`src/rtl/mem_region_router_if.sv`:
```
// Request, IM, DM and fault signals of the memory region router.
// The router itself connects through the slave modport.
interface mem_region_router_if #(
   parameter int ADDR_W = 64,
   parameter int DATA_W = 64,
   parameter int FCNT_W = 16
);
   logic              req_valid;
   logic              req_ready;
   logic [ADDR_W-1:0] req_addr;
   logic              req_wr;
   logic [DATA_W-1:0] req_wdata;

   logic              im_valid;
   logic              im_ready;
   logic [ADDR_W-1:0] im_addr;

   logic              dm_valid;
   logic              dm_ready;
   logic [ADDR_W-1:0] dm_addr;
   logic              dm_wr;
   logic [DATA_W-1:0] dm_wdata;

   logic              fault_valid;
   logic [1:0]        fault_code;
   logic [ADDR_W-1:0] fault_addr;
   logic [FCNT_W-1:0] fault_count;

   modport slave (
      input  req_valid, req_addr, req_wr, req_wdata, im_ready, dm_ready,
      output req_ready, im_valid, im_addr, dm_valid, dm_addr, dm_wr, dm_wdata,
      output fault_valid, fault_code, fault_addr, fault_count
   );

   modport master (
      output req_valid, req_addr, req_wr, req_wdata, im_ready, dm_ready,
      input  req_ready, im_valid, im_addr, dm_valid, dm_addr, dm_wr, dm_wdata,
      input  fault_valid, fault_code, fault_addr, fault_count
   );
endinterface

```
`src/rtl/mem_region_router.sv`:
```
// Classifies memory requests against the IM/DM map, rebases them to region offsets and
// forwards them through a one-deep registered stage; bad requests become fault pulses.
module mem_region_router #(
   parameter int ADDR_W = 64,
   parameter int DATA_W = 64,
   parameter int FCNT_W = 16
) (
   input  logic              clk,
   input  logic              reset,
   input  logic              continue_val,
   input  logic [ADDR_W-1:0] im_bottom,
   input  logic [ADDR_W-1:0] im_top,
   input  logic [ADDR_W-1:0] dm_bottom,
   input  logic [ADDR_W-1:0] dm_top,
   mem_region_router_if.slave bus
);

   typedef enum logic [1:0] {IDLE, SEND_IM, SEND_DM} state_t;

   localparam logic [1:0] FC_NONE     = 2'b00;
   localparam logic [1:0] FC_UNMAPPED = 2'b01;
   localparam logic [1:0] FC_IM_WRITE = 2'b10;
   localparam logic [1:0] FC_MISALIGN = 2'b11;

   function automatic logic [FCNT_W-1:0] sat_inc(input logic [FCNT_W-1:0] v);
      return (&v) ? v : v + FCNT_W'(1);
   endfunction

   state_t            state_p1;
   logic              im_valid_p1;
   logic [ADDR_W-1:0] im_addr_p1;
   logic              dm_valid_p1;
   logic [ADDR_W-1:0] dm_addr_p1;
   logic              dm_wr_p1;
   logic [DATA_W-1:0] dm_wdata_p1;
   logic              fault_valid_p1;
   logic [1:0]        fault_code_p1;
   logic [ADDR_W-1:0] fault_addr_p1;
   logic [FCNT_W-1:0] fault_count_p1;

   logic   drain_ok;
   logic   accept;
   logic   misaligned;
   logic   in_im;
   logic   in_dm;
   state_t target_p0;
   logic [1:0] fcode_p0;

   // Stage p0: accept decision and classification of the incoming request
   assign drain_ok = (state_p1 == IDLE)
                   | ((state_p1 == SEND_IM) & bus.im_ready)
                   | ((state_p1 == SEND_DM) & bus.dm_ready);
   assign bus.req_ready = continue_val & drain_ok;
   assign accept        = bus.req_valid & bus.req_ready;

   assign misaligned = (bus.req_addr[2:0] != 3'b000);
   assign in_im      = (bus.req_addr >= im_bottom) && (bus.req_addr <= im_top);
   assign in_dm      = (bus.req_addr >= dm_bottom) && (bus.req_addr <= dm_top);

   // Priority: alignment first, then IM (wins on overlap), then DM.
   always_comb begin
      target_p0 = IDLE;
      fcode_p0  = FC_NONE;
      if (misaligned) begin
         fcode_p0 = FC_MISALIGN;
      end else if (in_im) begin
         if (bus.req_wr) fcode_p0  = FC_IM_WRITE;
         else            target_p0 = SEND_IM;
      end else if (in_dm) begin
         target_p0 = SEND_DM;
      end else begin
         fcode_p0 = FC_UNMAPPED;
      end
   end

   // Stage p1: registered output stage and fault reporting
   always_ff @(posedge clk) begin
      if (reset) begin
         state_p1       <= IDLE;
         im_valid_p1    <= 1'b0;
         im_addr_p1     <= '0;
         dm_valid_p1    <= 1'b0;
         dm_addr_p1     <= '0;
         dm_wr_p1       <= 1'b0;
         dm_wdata_p1    <= '0;
         fault_valid_p1 <= 1'b0;
         fault_code_p1  <= FC_NONE;
         fault_addr_p1  <= '0;
         fault_count_p1 <= '0;
      end else begin
         fault_valid_p1 <= 1'b0;
         if (drain_ok && state_p1 != IDLE) begin
            state_p1    <= IDLE;
            im_valid_p1 <= 1'b0;
            dm_valid_p1 <= 1'b0;
         end
         if (accept) begin
            if (fcode_p0 != FC_NONE) begin
               fault_valid_p1 <= 1'b1;
               fault_code_p1  <= fcode_p0;
               fault_addr_p1  <= bus.req_addr;
               fault_count_p1 <= sat_inc(fault_count_p1);
            end
            case (target_p0)
               SEND_IM: begin
                  state_p1    <= SEND_IM;
                  im_valid_p1 <= 1'b1;
                  im_addr_p1  <= bus.req_addr - im_bottom;
               end
               SEND_DM: begin
                  state_p1    <= SEND_DM;
                  dm_valid_p1 <= 1'b1;
                  dm_addr_p1  <= bus.req_addr - dm_bottom;
                  dm_wr_p1    <= bus.req_wr;
                  dm_wdata_p1 <= bus.req_wdata;
               end
               default: ;
            endcase
         end
      end
   end

   assign bus.im_valid    = im_valid_p1;
   assign bus.im_addr     = im_addr_p1;
   assign bus.dm_valid    = dm_valid_p1;
   assign bus.dm_addr     = dm_addr_p1;
   assign bus.dm_wr       = dm_wr_p1;
   assign bus.dm_wdata    = dm_wdata_p1;
   assign bus.fault_valid = fault_valid_p1;
   assign bus.fault_code  = fault_code_p1;
   assign bus.fault_addr  = fault_addr_p1;
   assign bus.fault_count = fault_count_p1;

endmodule

```
`src/flat_wrapper.sv`:
```
// flat-port wrapper written by rule: the top's interface ports become plain ports
module mem_region_router_flat 
#(
   parameter int ADDR_W = 64,
   parameter int DATA_W = 64,
   parameter int FCNT_W = 16
)
  (clk, reset, continue_val, im_bottom, im_top, dm_bottom, dm_top, bus_req_valid, bus_req_addr, bus_req_wr, bus_req_wdata, bus_im_ready, bus_dm_ready, bus_req_ready, bus_im_valid, bus_im_addr, bus_dm_valid, bus_dm_addr, bus_dm_wr, bus_dm_wdata, bus_fault_valid, bus_fault_code, bus_fault_addr, bus_fault_count);
  mem_region_router_if #(.ADDR_W(ADDR_W), .DATA_W(DATA_W), .FCNT_W(FCNT_W)) bus_i ();
  input  logic clk;
  input  logic reset;
  input  logic continue_val;
  input  logic [ADDR_W-1:0] im_bottom;
  input  logic [ADDR_W-1:0] im_top;
  input  logic [ADDR_W-1:0] dm_bottom;
  input  logic [ADDR_W-1:0] dm_top;
  input wire logic [$bits(bus_i.req_valid)-1:0] bus_req_valid;
  input wire logic [$bits(bus_i.req_addr)-1:0] bus_req_addr;
  input wire logic [$bits(bus_i.req_wr)-1:0] bus_req_wr;
  input wire logic [$bits(bus_i.req_wdata)-1:0] bus_req_wdata;
  input wire logic [$bits(bus_i.im_ready)-1:0] bus_im_ready;
  input wire logic [$bits(bus_i.dm_ready)-1:0] bus_dm_ready;
  output wire logic [$bits(bus_i.req_ready)-1:0] bus_req_ready;
  output wire logic [$bits(bus_i.im_valid)-1:0] bus_im_valid;
  output wire logic [$bits(bus_i.im_addr)-1:0] bus_im_addr;
  output wire logic [$bits(bus_i.dm_valid)-1:0] bus_dm_valid;
  output wire logic [$bits(bus_i.dm_addr)-1:0] bus_dm_addr;
  output wire logic [$bits(bus_i.dm_wr)-1:0] bus_dm_wr;
  output wire logic [$bits(bus_i.dm_wdata)-1:0] bus_dm_wdata;
  output wire logic [$bits(bus_i.fault_valid)-1:0] bus_fault_valid;
  output wire logic [$bits(bus_i.fault_code)-1:0] bus_fault_code;
  output wire logic [$bits(bus_i.fault_addr)-1:0] bus_fault_addr;
  output wire logic [$bits(bus_i.fault_count)-1:0] bus_fault_count;
  assign bus_i.req_valid = bus_req_valid;
  assign bus_i.req_addr = bus_req_addr;
  assign bus_i.req_wr = bus_req_wr;
  assign bus_i.req_wdata = bus_req_wdata;
  assign bus_i.im_ready = bus_im_ready;
  assign bus_i.dm_ready = bus_dm_ready;
  assign bus_req_ready = bus_i.req_ready;
  assign bus_im_valid = bus_i.im_valid;
  assign bus_im_addr = bus_i.im_addr;
  assign bus_dm_valid = bus_i.dm_valid;
  assign bus_dm_addr = bus_i.dm_addr;
  assign bus_dm_wr = bus_i.dm_wr;
  assign bus_dm_wdata = bus_i.dm_wdata;
  assign bus_fault_valid = bus_i.fault_valid;
  assign bus_fault_code = bus_i.fault_code;
  assign bus_fault_addr = bus_i.fault_addr;
  assign bus_fault_count = bus_i.fault_count;
  mem_region_router #(.ADDR_W(ADDR_W), .DATA_W(DATA_W), .FCNT_W(FCNT_W)) u_core (.clk(clk), .reset(reset), .continue_val(continue_val), .im_bottom(im_bottom), .im_top(im_top), .dm_bottom(dm_bottom), .dm_top(dm_top), .bus(bus_i));
endmodule
```
`config.mk`:
```
export PLATFORM = ihp-sg13g2
export DESIGN_NAME = mem_region_router_flat
export DESIGN_NICKNAME = d
export VERILOG_FILES = /design/src/rtl/mem_region_router_if.sv /design/src/rtl/mem_region_router.sv /design/src/flat_wrapper.sv
export SDC_FILE = /design/constraint.sdc
export NUM_CORES = 1
export LEC_CHECK = 0
export BUFFER_PORTS_ARGS = -buffer_cell sg13g2_buf_2
export CAP_MARGIN = 40
export CORE_ASPECT_RATIO = 1.5
export CORE_MARGIN = 20
export CORE_UTILIZATION = 40
export DETAILED_ROUTE_END_ITERATION = 16
export PLACE_DENSITY = 0.66
export RECOVER_POWER = 50
export SYNTH_ARGS = -nofsm -noshare
export SYNTH_HDL_FRONTEND = slang
export SYNTH_SLANG_ARGS = --single-unit
```
`constraint.sdc`:
```
create_clock -name clk -period 7.7 [get_ports clk]
set_clock_uncertainty 0.15 [all_clocks]
set_input_delay 0.77 -clock clk [delete_from_list [all_inputs] [get_ports clk]]
set_output_delay 0.77 -clock clk [all_outputs]
set_load 0.05 [all_outputs]
```
# Yosys cells after proc, flatten, opt, wreduce, memory -nomap -nowiden

Index checks and enable logic that the tools add are counted.

Input bits: 391
Output and inout port bits: 279
Register bits after elaboration: 280
Word-level logic and storage cells: 61

Equal/unequal tests: 4
Multiplexer cells: 18
Reduce and logical (&&, ||, !) cells: 13
Add/subtract/negate cells: 3
Order comparisons: 4
Bitwise logic cells: 8

Operator list:

| cell                                                                   | count |
|---|---|
| 64-bit greater-or-equal comparator                                     | 2 |
| 64-bit <= comparator                                                   | 2 |
| 64-bit subtractor                                                      | 2 |
| 16-bit by 1-bit adder with 16-bit output (second input constant)       | 1 |
| 2-bit 2-to-1 mux                                                       | 8 |
| 16-bit AND reduction                                                   | 1 |
| 1-bit 2-to-1 mux                                                       | 9 |
| 2-bit AND reduction                                                    | 3 |
| 1-bit bitwise AND                                                      | 4 |
| 2-bit by 1-bit equality test with 1-bit output (second input constant) | 2 |
| 2-bit equality test (second input constant)                            | 2 |
| 2-bit one-hot mux with 2 select lines                                  | 1 |
| 2-bit nonzero test                                                     | 2 |
| 1-bit logical AND                                                      | 3 |
| 3-bit AND reduction                                                    | 1 |
| 3-bit nonzero test                                                     | 1 |
| 2-bit logical NOT                                                      | 1 |
| 1-bit NOT                                                              | 2 |
| 1-bit OR                                                               | 2 |
| 2-bit OR reduction                                                     | 1 |

# Longest topological paths before layout

Gate-level depths: netlist (run 1).

Depth after elaboration: 8
Depth in mapped cells: 21
Gate-level depth less buffers: 14

# Worst setup path before layout (run 1)

No wires, ideal clock.

Path type: input -> register
From: input port bus_req_addr[14]
To: register u_core.fault_count_p1[1] (netlist: u_core.bus.fault_count[1])
Required time: 7.428 ns
Buffers on the path: 5
Setup slack: 4.611 ns
Library setup time: 0.122 ns
Stages: 19
Arrival: 2.818 ns
Path through: buf_4 xnor2_1 and4_1 nand4_1 or4_1 buf_2 nor3_1 o21ai_1 nand4_1 a221oi_1 or2_1 and3_1 or2_1 buf_2 a21o_2 buf_8 buf_8 nor3_1 mux2_1

Cells in the longest elaborated chain, start to end: 7
Elaborated cells on any way between the ends: 11
Classes of those cells: order compare (4); mux (3); reduce/logical (4)

RTL lines:

| element                                                                    | RTL line                 | source |
|---|---|---|
| from (decl)                                                                | flat_wrapper.sv:18       | `input wire logic [$bits(bus_i.req_addr)-1:0] bus_req_addr;` |
| 64-bit greater-or-equal comparator or 64-bit <= comparator (tied branches) | mem_region_router.sv:58  | `assign in_dm = (bus.req_addr >= dm_bottom) && (bus.req_addr <= dm_top);` |
| 1-bit logical AND                                                          | mem_region_router.sv:58  |  |
| 1-bit 2-to-1 mux                                                           | mem_region_router.sv:69  | `end else if (in_dm) begin` |
| 2-bit 2-to-1 mux *                                                         | mem_region_router.sv:66  | `end else if (in_im) begin` |
| 2-bit 2-to-1 mux *                                                         | mem_region_router.sv:64  | `if (misaligned) begin` |
| 2-bit nonzero test *                                                       | mem_region_router.sv:98  | `if (fcode_p0 != FC_NONE) begin` |
| 3-bit AND reduction (no source line) *                                     | --                       |  |
| to (signal assigned)                                                       | mem_region_router.sv:102 | `fault_count_p1 <= sat_inc(fault_count_p1);` |
| to (decl)                                                                  | mem_region_router.sv:39  | `logic [FCNT_W-1:0] fault_count_p1;` |

Mark *: on every way between the ends. The rest lies on a longest branch, timed or not.
A chain may end at the register's enable or synchronous reset.

# Worst setup path in the final report (run 1)

From: input port bus_req_addr[41]
To: register u_core.dm_wdata_p1[37] (netlist: u_core.bus.dm_wdata[37])

Cells in the longest elaborated chain, start to end: 7
Elaborated cells on any way between the ends: 11
Classes of those cells: order compare (4); eq/ne (1); mux (3); reduce/logical (3)

RTL lines:

| element                                                                    | RTL line                 | source |
|---|---|---|
| 64-bit greater-or-equal comparator or 64-bit <= comparator (tied branches) | mem_region_router.sv:58  |  |
| 1-bit logical AND                                                          | mem_region_router.sv:58  |  |
| 2-bit 2-to-1 mux                                                           | mem_region_router.sv:69  |  |
| 2-bit 2-to-1 mux *                                                         | mem_region_router.sv:66  |  |
| 2-bit 2-to-1 mux *                                                         | mem_region_router.sv:64  |  |
| 2-bit equality test *                                                      | mem_region_router.sv:104 | `case (target_p0)` |
| 2-bit AND reduction (no source line) *                                     | --                       |  |
| to (signal assigned)                                                       | mem_region_router.sv:115 | `dm_wdata_p1 <= bus.req_wdata;` |
| to (decl)                                                                  | mem_region_router.sv:35  | `logic [DATA_W-1:0] dm_wdata_p1;` |

Marked as above.

==> results.py, run 1 <==
metrics = {
    "synthesis": {
        "yosysMostFrequentCell": "nand2_1",
        "synth-warning-count": 1,
        "syn-cell-area_um2": 43200,
        "synth_seq_area_share": 0.318,
        "synth_common_cells": "nand2_1 (326), dfrbpq_1 (280), a21oi_1 (266)",
        "synth_top_area_frac": 0.318,
        "synth_flop_cell": "dfrbpq_1",
        "syn_inst": 3241,
        "synth_cell_type_count": 41,
        "synth_largest_area_cell": "dfrbpq_1",
        "ys_top_cells_by_area": "dfrbpq_1 (32%), a21oi_1 (5.6%), nand2_1 (5.5%)",
        "avgSynthCellArea_um2": 13.3,
        "ys_ff_latch": 280,
    },
    "routing": {
        "drtPass1Iterations": 7,
        "wl_per_cell_um": 32.8,
        "dr_wl_metal3_um": 64300,
        "routed-wl-metal4_um": 6160,
        "routed_via_density": 5.96,
        "drc": 0,
        "drt_wl_total_um": 136000,
        "postRouteAntennaNets": 0,
        "via_count": 24700,
        "drt_iter0_drc": 1325,
        "highest_layer": "Metal5",
        "metal2_length_um": 65300,
    },
    "setup_path": {
        "cp_top_family": "simple AND/OR/NAND/NOR gates",
        "crit_slowest_cell": "nand4_1",
        "crit_buf_inv": 7,
        "crit_path_end_kind": "flop",
        "crit_arrival_ns": 4.70,
        "path_class": "in2reg",
        "critical_path_required_ns": 7.72,
        "cp-start-kind": "input pin",
        "path_cells": "buf_2 > buf_1 > xor2_1 > nor4_1 > nand4_1 > or2_1 > nor4_2 > a22oi_1 > a22oi_1 > nor2_1 > o21ai_1 > buf_1 > buf_1 > buf_1 > buf_1 > buf_1 > mux2_1 > and2_1",
        "cp_max_fo": 8,
        "cpPeakStageDelay_ns": 0.46,
        "cpMostUsedCell": "buf_1",
    },
    "job": {
        "maxCapViolCount": 0,
    },
    "global_routing": {
        "grt_first_pass_wirelength_um": 190000,
        "grt_pass1_vias": 23800,
        "grt_max_degree": 9,
        "grt_util_all_layers": 0.126,
        "grt_antenna_before_repair": 0,
        "gr-total-overflow": 0,
    },
    "min_path": {
        "holdCritPathClass": "reg2reg",
    },
    "floorplanning": {
        "fp.dieArea_um2": 136000,
        "tapCellCount": 0,
        "start_util": 0.406,
        "coreArea_um2": 106000,
        "num_rows": 105,
        "dieHeight_um": 442,
        "ios": 670,
        "dieWidth_um": 308,
    },
    "clocking": {
        "post_cts_resize_count": 0,
        "clock_path_buffers": 3,
        "cts_sinks": 280,
        "holdBufCountCts": 0,
        "clk_latency_ns": 0.28,
        "cts_setup_buffers": 0,
        "cts-root-buf": "buf_16",
        "path_clk_slew_ns": 0.02,
        "htreeDepth": 3,
        "cts_buffers": 44,
        "cts_tree": "done",
    },
    "finish": {
        "utilization": 0.480,
        "seq_area_um2": 13700,
        "area_delta_synth_final_pct": 18.1,
        "multiInputGateArea_um2": 25400,
        "num_antenna_cells": 0,
        "final_layout_size_suffix_gt1_frac": 0.119,
        "fillCellCount": 6769,
        "nNetsFinal": 4524,
    },
    "sta": {
        "setup_viol": 0,
        "relSlewSlack": 0.777,
        "finalHoldViolations": 0,
        "rsz0062_at_grt": "false",
        "period_needed_ns": 4.68,
        "worstMarginPinSlew_ns": 0.560,
        "slew_violations": 0,
        "fmax_mhz": 214,
        "drv_fanout": 0,
        "finalSetupTns_ns": 0,
        "period_share": 0.608,
    },
    "placement": {
        "io_buffers": 669,
        "place_hpwl_um": 118000,
        "gp_congestion": 0.609,
    },
    "run_status": {
        "outcome": "finished, final reports clean",
    },
    "power": {
        "p_leak_nw": 3640,
        "power_w": 0.00414,
        "peakVddDrop_v": 0.00211,
        "power_density_nw_per_um2": 81.1,
    },
}
[layer usage]
layer | GRT usage | vias to the layer above
Metal5 | 0 | -
Metal4 | 0.00552 | 6
Metal3 | 0.211 | 753
Metal2 | 0.293 | 11400
Metal1 | - | 12500
[tightest hold or removal path: stages, from the launching register on]
cell and delay, ns:
dfrbpq_1 0.17, nand3_1 0.04, o21ai_1 0.04
[state kept, by name, summed over array words and instances (netlist names)]
signal,flops
u_core.bus.im_valid,1
u_core.bus.fault_valid,1
u_core.bus.dm_wr,1
u_core.state_p1,2
u_core.bus.im_addr,64
u_core.bus.fault_addr,64
u_core.bus.fault_code,2
u_core.bus.fault_count,16
u_core.bus.dm_valid,1
u_core.bus.dm_wdata,64
u_core.bus.dm_addr,64
[final timing paths]
kind / startpoint / to / slack (ns) / depth (start not counted)
max: bus_req_addr[41] / u_core.bus.dm_wdata[37] / 3.02 / 18
min: u_core.bus.dm_addr[48] / u_core.bus.dm_addr[48] / 0.14 / 2
max reg2reg: u_core.state_p1[0] / u_core.bus.dm_wdata[37] / 5.06 / 13
min reg2reg: u_core.bus.dm_addr[48] / u_core.bus.dm_addr[48] / 0.14 / 2
[area by class of cell]
cell class              instances  area share
multi-input cells            2531       0.497
flip-flops and latches        280       0.269
repair buffers                848       0.134
clock buffers                  49      0.0436
tie cells                     280      0.0398
inverters                     148      0.0162
[cell families (layout without fill, tap and decap cells)]
logic type | count (synthesis) | in the layout | share of synthesized area
other | 1 | 280 | 0.000168
AND/OR/NAND/NOR | 1555 | 1555 | 0.318
buffers and inverters | 429 | 1045 | 0.0950
multiplexers | 101 | 101 | 0.0424
AO/OA/AOI/OAI | 646 | 646 | 0.150
flip-flops | 280 | 280 | 0.318
XOR/XNOR | 229 | 229 | 0.0770
[through the flow]
step                      hold slack (ns)  cells  cell area, um2  worst slack [ns]
after floorplan                     0.151   3520           45200              4.61
after global placement              0.122   4087           49300              2.76
after detailed placement            0.131   4087           49300              2.71
after CTS                           0.140   4136           51500              3.08
after global routing                0.151   4136           51000              2.77
final                               0.136   4136           51000              3.02
[power by group]
| part | total (W) | switching, W | internal (W) |
|---|---|---|---|
| Combinational | 0.000713 | 0.000438 | 0.000275 |
| Clock | 0.00142 | 0.000490 | 0.000925 |
| Sequential | 0.00201 | 0.00000825 | 0.00200 |
[layout by cell type (no fill, tap or decap), types with 5 or more instances in the layout]
cell type  Yosys  layout
tiehi          1     280
and3_1        14      14
nor4_1        28      28
or4_1          7       7
or2_1         81      81
nand2_1      326     326
a21o_1        39      39
nand3b_1      22      22
nor2_1       227     227
buf_2         82     390
inv_2          5       5
buf_16         3      49
xor2_1       103     103
or3_1         11      11
nand2b_1     238     238
nor3_1       102     102
nor4_2        10      10
and2_1       145     145
mux2_1       101     101
a221oi_1      66      66
a22oi_1       21      21
xnor2_1      126     126
a21oi_2       13      13
nor2b_1      202     202
a21oi_1      266     266
inv_1        141     141
nor3_2         8       8
buf_1        109     458
nand4_1       44      44
nand3_1       68      68
and4_1        11      11
o21ai_1      238     238
dfrbpq_1     280     280
(Power assumes the default switching activity.)
==> inputs of run 2 (changes only) <==
clock period = 4.4 ns   (was 7.7 ns; I/O delays follow)
==> results.py, run 2 (synthesized netlist as in run 1, its figures left out) <==
metrics = {
    "floorplanning": {
        "ios": 670,
        "coreArea_um2": 106000,
        "dieHeight_um": 442,
        "dieWidth_um": 308,
        "start_util": 0.406,
        "tapCellCount": 0,
        "fp.dieArea_um2": 136000,
        "num_rows": 105,
    },
    "finish": {
        "layout.cells.non_filler": 4149,
        "final_layout_size_suffix_gt1_frac": 0.122,
        "fillCellCount": 6766,
        "num_antenna_cells": 0,
        "final_common_cell": "buf_1",
        "layout.cells.most_common_list": "buf_1 (454), buf_2 (403), nand2_1 (326), dfrbpq_1 (280), tiehi (280)",
        "area_delta_synth_final_pct": 18.5,
        "nNetsFinal": 4537,
    },
    "clocking": {
        "cts_tree": "done",
        "cts_sinks": 280,
        "path_clk_slew_ns": 0.02,
        "cts_buffers": 44,
        "holdBufCountCts": 0,
        "htreeDepth": 3,
        "clock_path_buffers": 3,
        "post_cts_resize_count": 0,
        "cts-root-buf": "buf_16",
        "cts_setup_buffers": 0,
        "clk_latency_ns": 0.29,
    },
    "sta": {
        "rsz0062_at_grt": "false",
        "holdWs_ns": 0.135,
        "fmax_mhz": 263,
        "fin_ws_ns": 0.600,
        "slew_violations": 0,
        "period_needed_ns": 3.80,
        "relSlewSlack": 0.789,
        "worstMarginPinSlew_ns": 0.530,
        "setup_viol": 0,
        "finalSetupTns_ns": 0,
        "finalHoldViolations": 0,
        "drv_fanout": 0,
        "period_share": 0.864,
    },
    "run_status": {
        "outcome": "finished, final reports clean",
    },
    "global_routing": {
        "grt_antenna_before_repair": 0,
        "grt_pass1_vias": 24000,
        "grt_first_pass_wirelength_um": 191000,
        "gr-total-overflow": 0,
        "grt_max_degree": 9,
        "grt_util_all_layers": 0.126,
    },
    "routing": {
        "drt_iter0_drc": 1518,
        "wl_per_cell_um": 32.8,
        "routed_via_density": 5.89,
        "drc": 0,
        "via_count": 24400,
        "postRouteAntennaNets": 0,
        "drtPass1Iterations": 5,
        "drt_wl_total_um": 136000,
    },
    "placement": {
        "gp_congestion": 0.619,
        "pre_cts_slack_ns": 0.251,
        "place_hpwl_um": 118000,
        "io_buffers": 669,
        "placed_cells": 4100,
    },
    "setup_path": {
        "reg2reg_depth": 13,
        "cp_max_fo": 8,
        "cp-start-kind": "input pin",
        "r2r_end": "u_core.bus.fault_count[7]",
        "rr_startpoint": "u_core.bus.fault_count[2]",
        "worst-r2r-setup-slack_ns": 1.94,
        "crit_arrival_ns": 3.82,
        "crit_path_end_kind": "flop",
        "critical_path_required_ns": 4.42,
        "path_class": "in2reg",
    },
    "power": {
        "peakVddDrop_v": 0.00639,
        "power_w": 0.00726,
        "power_density_nw_per_um2": 142,
        "p_leak_nw": 3630,
    },
    "min_path": {
        "worst_hold_path.endpoint": "u_core.bus.im_addr[60]",
        "hp-start": "u_core.bus.im_addr[60]",
        "holdCritPathClass": "reg2reg",
        "hold_depth": 2,
    },
    "job": {
        "maxCapViolCount": 0,
    },
}
[run 2: changes by cell type in the layout (fill, tap and decap cells not counted)]
cell	change
buf_2	+13
buf_4	+1
buf_8	+3
buf_1	-4
[run 2: routing by layer]
metal | up-vias | routed length [um] | global-route usage
Metal1 | 12500 | - | -
Metal2 | 11200 | 66800 | 0.294
Metal3 | 657 | 64000 | 0.212
Metal5 | - | 73 | 0
Metal4 | 8 | 5310 | 0.00598
[run 2: through the flow]
stage | instance area, um2 | utilization
after global routing | 51200 | 0.482
final | 51200 | 0.482
after global placement | 49500 | 0.465
after CTS | 51700 | 0.486
after floorplan | 45200 | -
after detailed placement | 49500 | 0.465
[run 2: layout make-up]
cell class	instances	area, um2	share of cell area
Clock buffer	49	2220	0.0434
Multi-Input combinational cell	2531	25400	0.495
Timing Repair Buffer	861	7040	0.137
Tie cell	280	2030	0.0397
Sequential cell	280	13700	0.268
Inverter	148	826	0.0161
[run 2: worst max-delay path by stage]
stage,startpoint,end,slack [ns]
final,bus_req_addr[44],u_core.bus.fault_count[1],0.60
after global routing,bus_req_addr[44],u_core.bus.dm_addr[26],0.31
after CTS,bus_req_addr[44],u_core.bus.fault_count[7],0.59
after detailed placement,bus_req_addr[44],u_core.bus.fault_count[1],0.25
after global placement,bus_req_addr[44],u_core.bus.fault_count[1],0.31
after floorplan,bus_req_addr[14],u_core.bus.fault_count[1],1.64
[run 2: worst max-delay path, cell delays in order]
cell and delay (ns):
buf_2 0.08, buf_1 0.14, nor2b_1 0.11, nand2b_1 0.08, nor4_1 0.28, nand4_1 0.46
or2_1 0.26, nor3_1 0.36, nor4_1 0.15, nand3_1 0.12, and2_1 0.12, a21o_1 0.15
o21ai_1 0.12, a21o_2 0.26, buf_8 0.14, buf_4 0.09, buf_1 0.11, nor3_1 0.14
mux2_1 0.19
[run 2: power by group]
group / total [W] / internal (W) / switching, W
combinational: 0.00124 / 0.000484 / 0.000760
sequential: 0.00351 / 0.00350 / 0.0000135
clock: 0.00250 / 0.00162 / 0.000878
==> inputs of run 3 (changes only) <==
==> constraint.sdc (replaced) <==
create_clock -name clk -period 4.4 [get_ports clk]
set_clock_uncertainty 0.15 [all_clocks]
set_input_delay 0.88 -clock clk [delete_from_list [all_inputs] [get_ports clk]]
set_output_delay 0.88 -clock clk [all_outputs]
set_load 0.05 [all_outputs]
==> results.py, run 3 (synthesized netlist as in run 1, its figures left out) <==
metrics = {
    "run_status": {
        "outcome": "finished, final reports clean",
    },
    "routing": {
        "routed-wl-metal4_um": 5840,
        "drt_wl_total_um": 138000,
        "metal2_length_um": 67100,
        "drc": 0,
        "via_count": 24700,
        "dr_wl_metal3_um": 64600,
        "routed_via_density": 5.92,
        "postRouteAntennaNets": 0,
        "drt_iter0_drc": 1369,
        "wl_per_cell_um": 33.0,
        "drtPass1Iterations": 7,
    },
    "finish": {
        "area_delta_synth_final_pct": 19.0,
        "fillCellCount": 6714,
        "seq_area_um2": 13700,
        "final_common_cell": "buf_1",
        "num_antenna_cells": 0,
        "nNetsFinal": 4559,
        "layout.cells.most_common_list": "buf_1 (466), buf_2 (408), nand2_1 (326), dfrbpq_1 (280), tiehi (280)",
        "utilization": 0.484,
        "final_layout_size_suffix_gt1_frac": 0.124,
        "multiInputGateArea_um2": 25400,
    },
    "sta": {
        "slew_violations": 0,
        "fin_ws_ns": 0.393,
        "setup_viol": 0,
        "rsz0062_at_grt": "false",
        "finalHoldViolations": 0,
        "fmax_mhz": 250,
        "worstMarginPinSlew_ns": 0.505,
        "relSlewSlack": 0.798,
        "period_share": 0.911,
        "period_needed_ns": 4.01,
        "drv_fanout": 0,
        "finalSetupTns_ns": 0,
    },
    "global_routing": {
        "grt_antenna_before_repair": 0,
        "grt_pass1_vias": 24100,
        "gr-total-overflow": 0,
        "grt_max_degree": 9,
        "grt_util_all_layers": 0.127,
        "grt_first_pass_wirelength_um": 192000,
    },
    "clocking": {
        "clock_path_buffers": 3,
        "holdBufCountCts": 0,
        "clk_latency_ns": 0.29,
        "htreeDepth": 3,
        "post_cts_resize_count": 0,
        "cts_sinks": 280,
        "path_clk_slew_ns": 0.03,
        "cts_tree": "done",
        "cts_setup_buffers": 0,
        "cts-root-buf": "buf_16",
        "cts_buffers": 44,
    },
    "placement": {
        "pre_cts_slack_ns": 0.0554,
        "io_buffers": 669,
        "gp_congestion": 0.608,
        "place_hpwl_um": 119000,
    },
    "setup_path": {
        "cp-endpoint": "u_core.bus.fault_count[1]",
        "critical_path_required_ns": 4.42,
        "cp_max_fo": 8,
        "path_class": "in2reg",
        "reg2reg_depth": 13,
        "cp-start-kind": "input pin",
        "rr_startpoint": "u_core.bus.fault_count[1]",
        "crit_path_end_kind": "flop",
        "critPathLaunch": "bus_req_addr[41]",
        "worst-r2r-setup-slack_ns": 2.03,
        "crit_arrival_ns": 4.03,
        "r2r_end": "u_core.bus.fault_count[6]",
    },
    "floorplanning": {
        "num_rows": 105,
        "tapCellCount": 0,
        "start_util": 0.406,
        "dieHeight_um": 442,
        "coreArea_um2": 106000,
        "dieWidth_um": 308,
        "ios": 670,
        "fp.dieArea_um2": 136000,
    },
    "power": {
        "peakVddDrop_v": 0.00447,
        "internal_power_w": 0.00561,
        "p_sw_frac": 0.229,
        "p_seq_frac": 0.483,
        "p_leak_nw": 3630,
        "power_density_nw_per_um2": 141,
        "combPwrFrac": 0.173,
        "clock_power_share": 0.345,
        "p_sw_w": 0.00166,
    },
    "min_path": {
        "holdCritPathClass": "reg2reg",
    },
    "job": {
        "maxCapViolCount": 0,
    },
}
run 3: critical path: stages:
cell     delay (ns)
buf_2          0.09
buf_1          0.12
xor2_1         0.12
nor4_1         0.35
nand4_1        0.52
or2_1          0.26
nor3_1         0.29
nor4_1         0.09
buf_1          0.11
nand3_1        0.09
and2_1         0.12
a21o_1         0.09
o21ai_1        0.09
a21o_2         0.18
buf_8          0.11
buf_4          0.10
buf_1          0.10
nor3_1         0.13
mux2_1         0.18
run 3: worst min-delay path by stage:
stage | from | endpoint | slack, ns | cells past startpoint
2_1_floorplan | u_core.state_p1[0] | u_core.state_p1[0] | 0.15 | 2
3_3_place_gp | u_core.bus.im_addr[25] | u_core.bus.im_addr[25] | 0.12 | 2
3_5_place_dp | u_core.bus.im_addr[25] | u_core.bus.im_addr[25] | 0.13 | 2
4_1_cts | u_core.bus.im_addr[25] | u_core.bus.im_addr[25] | 0.14 | 2
5_1_grt | u_core.bus.dm_addr[30] | u_core.bus.dm_addr[30] | 0.15 | 2
6_report | u_core.bus.im_addr[25] | u_core.bus.im_addr[25] | 0.14 | 2
run 3: metal layers:
layer / track usage / share of wire
Metal5: 0 / 0.000073
Metal3: 0.213 / 0.47
Metal2: 0.299 / 0.49
Metal4: 0.00456 / 0.042
run 3: power by group through the flow:
stage          clock network, W  logic [W]  registers, W
5_1_grt                 0.00262    0.00138       0.00351
3_5_place_dp                  0    0.00125       0.00354
2_1_floorplan                 0   0.000837       0.00360
4_1_cts                 0.00252    0.00125       0.00351
3_3_place_gp                  0    0.00124       0.00354
6_report                0.00251    0.00126       0.00351
run 3: final cells by class:
type	count	area share
Clock buffer	49	0.0432
Inverter	148	0.0161
Multi-Input combinational cell	2531	0.493
Sequential cell	280	0.267
Tie cell	280	0.0395
Timing Repair Buffer	883	0.141
run 3: metrics by stage:
stage | instances | total power [W] | instance area, um2 | hold slack (ns)
5_1_grt | 4171 | 0.00751 | 51400 | 0.153
3_5_place_dp | 4122 | 0.00479 | 49700 | 0.131
4_1_cts | 4171 | 0.00729 | 51900 | 0.138
6_report | 4171 | 0.00727 | 51400 | 0.136
2_1_floorplan | 3520 | 0.00443 | 45200 | 0.151
3_3_place_gp | 4122 | 0.00478 | 49700 | 0.121
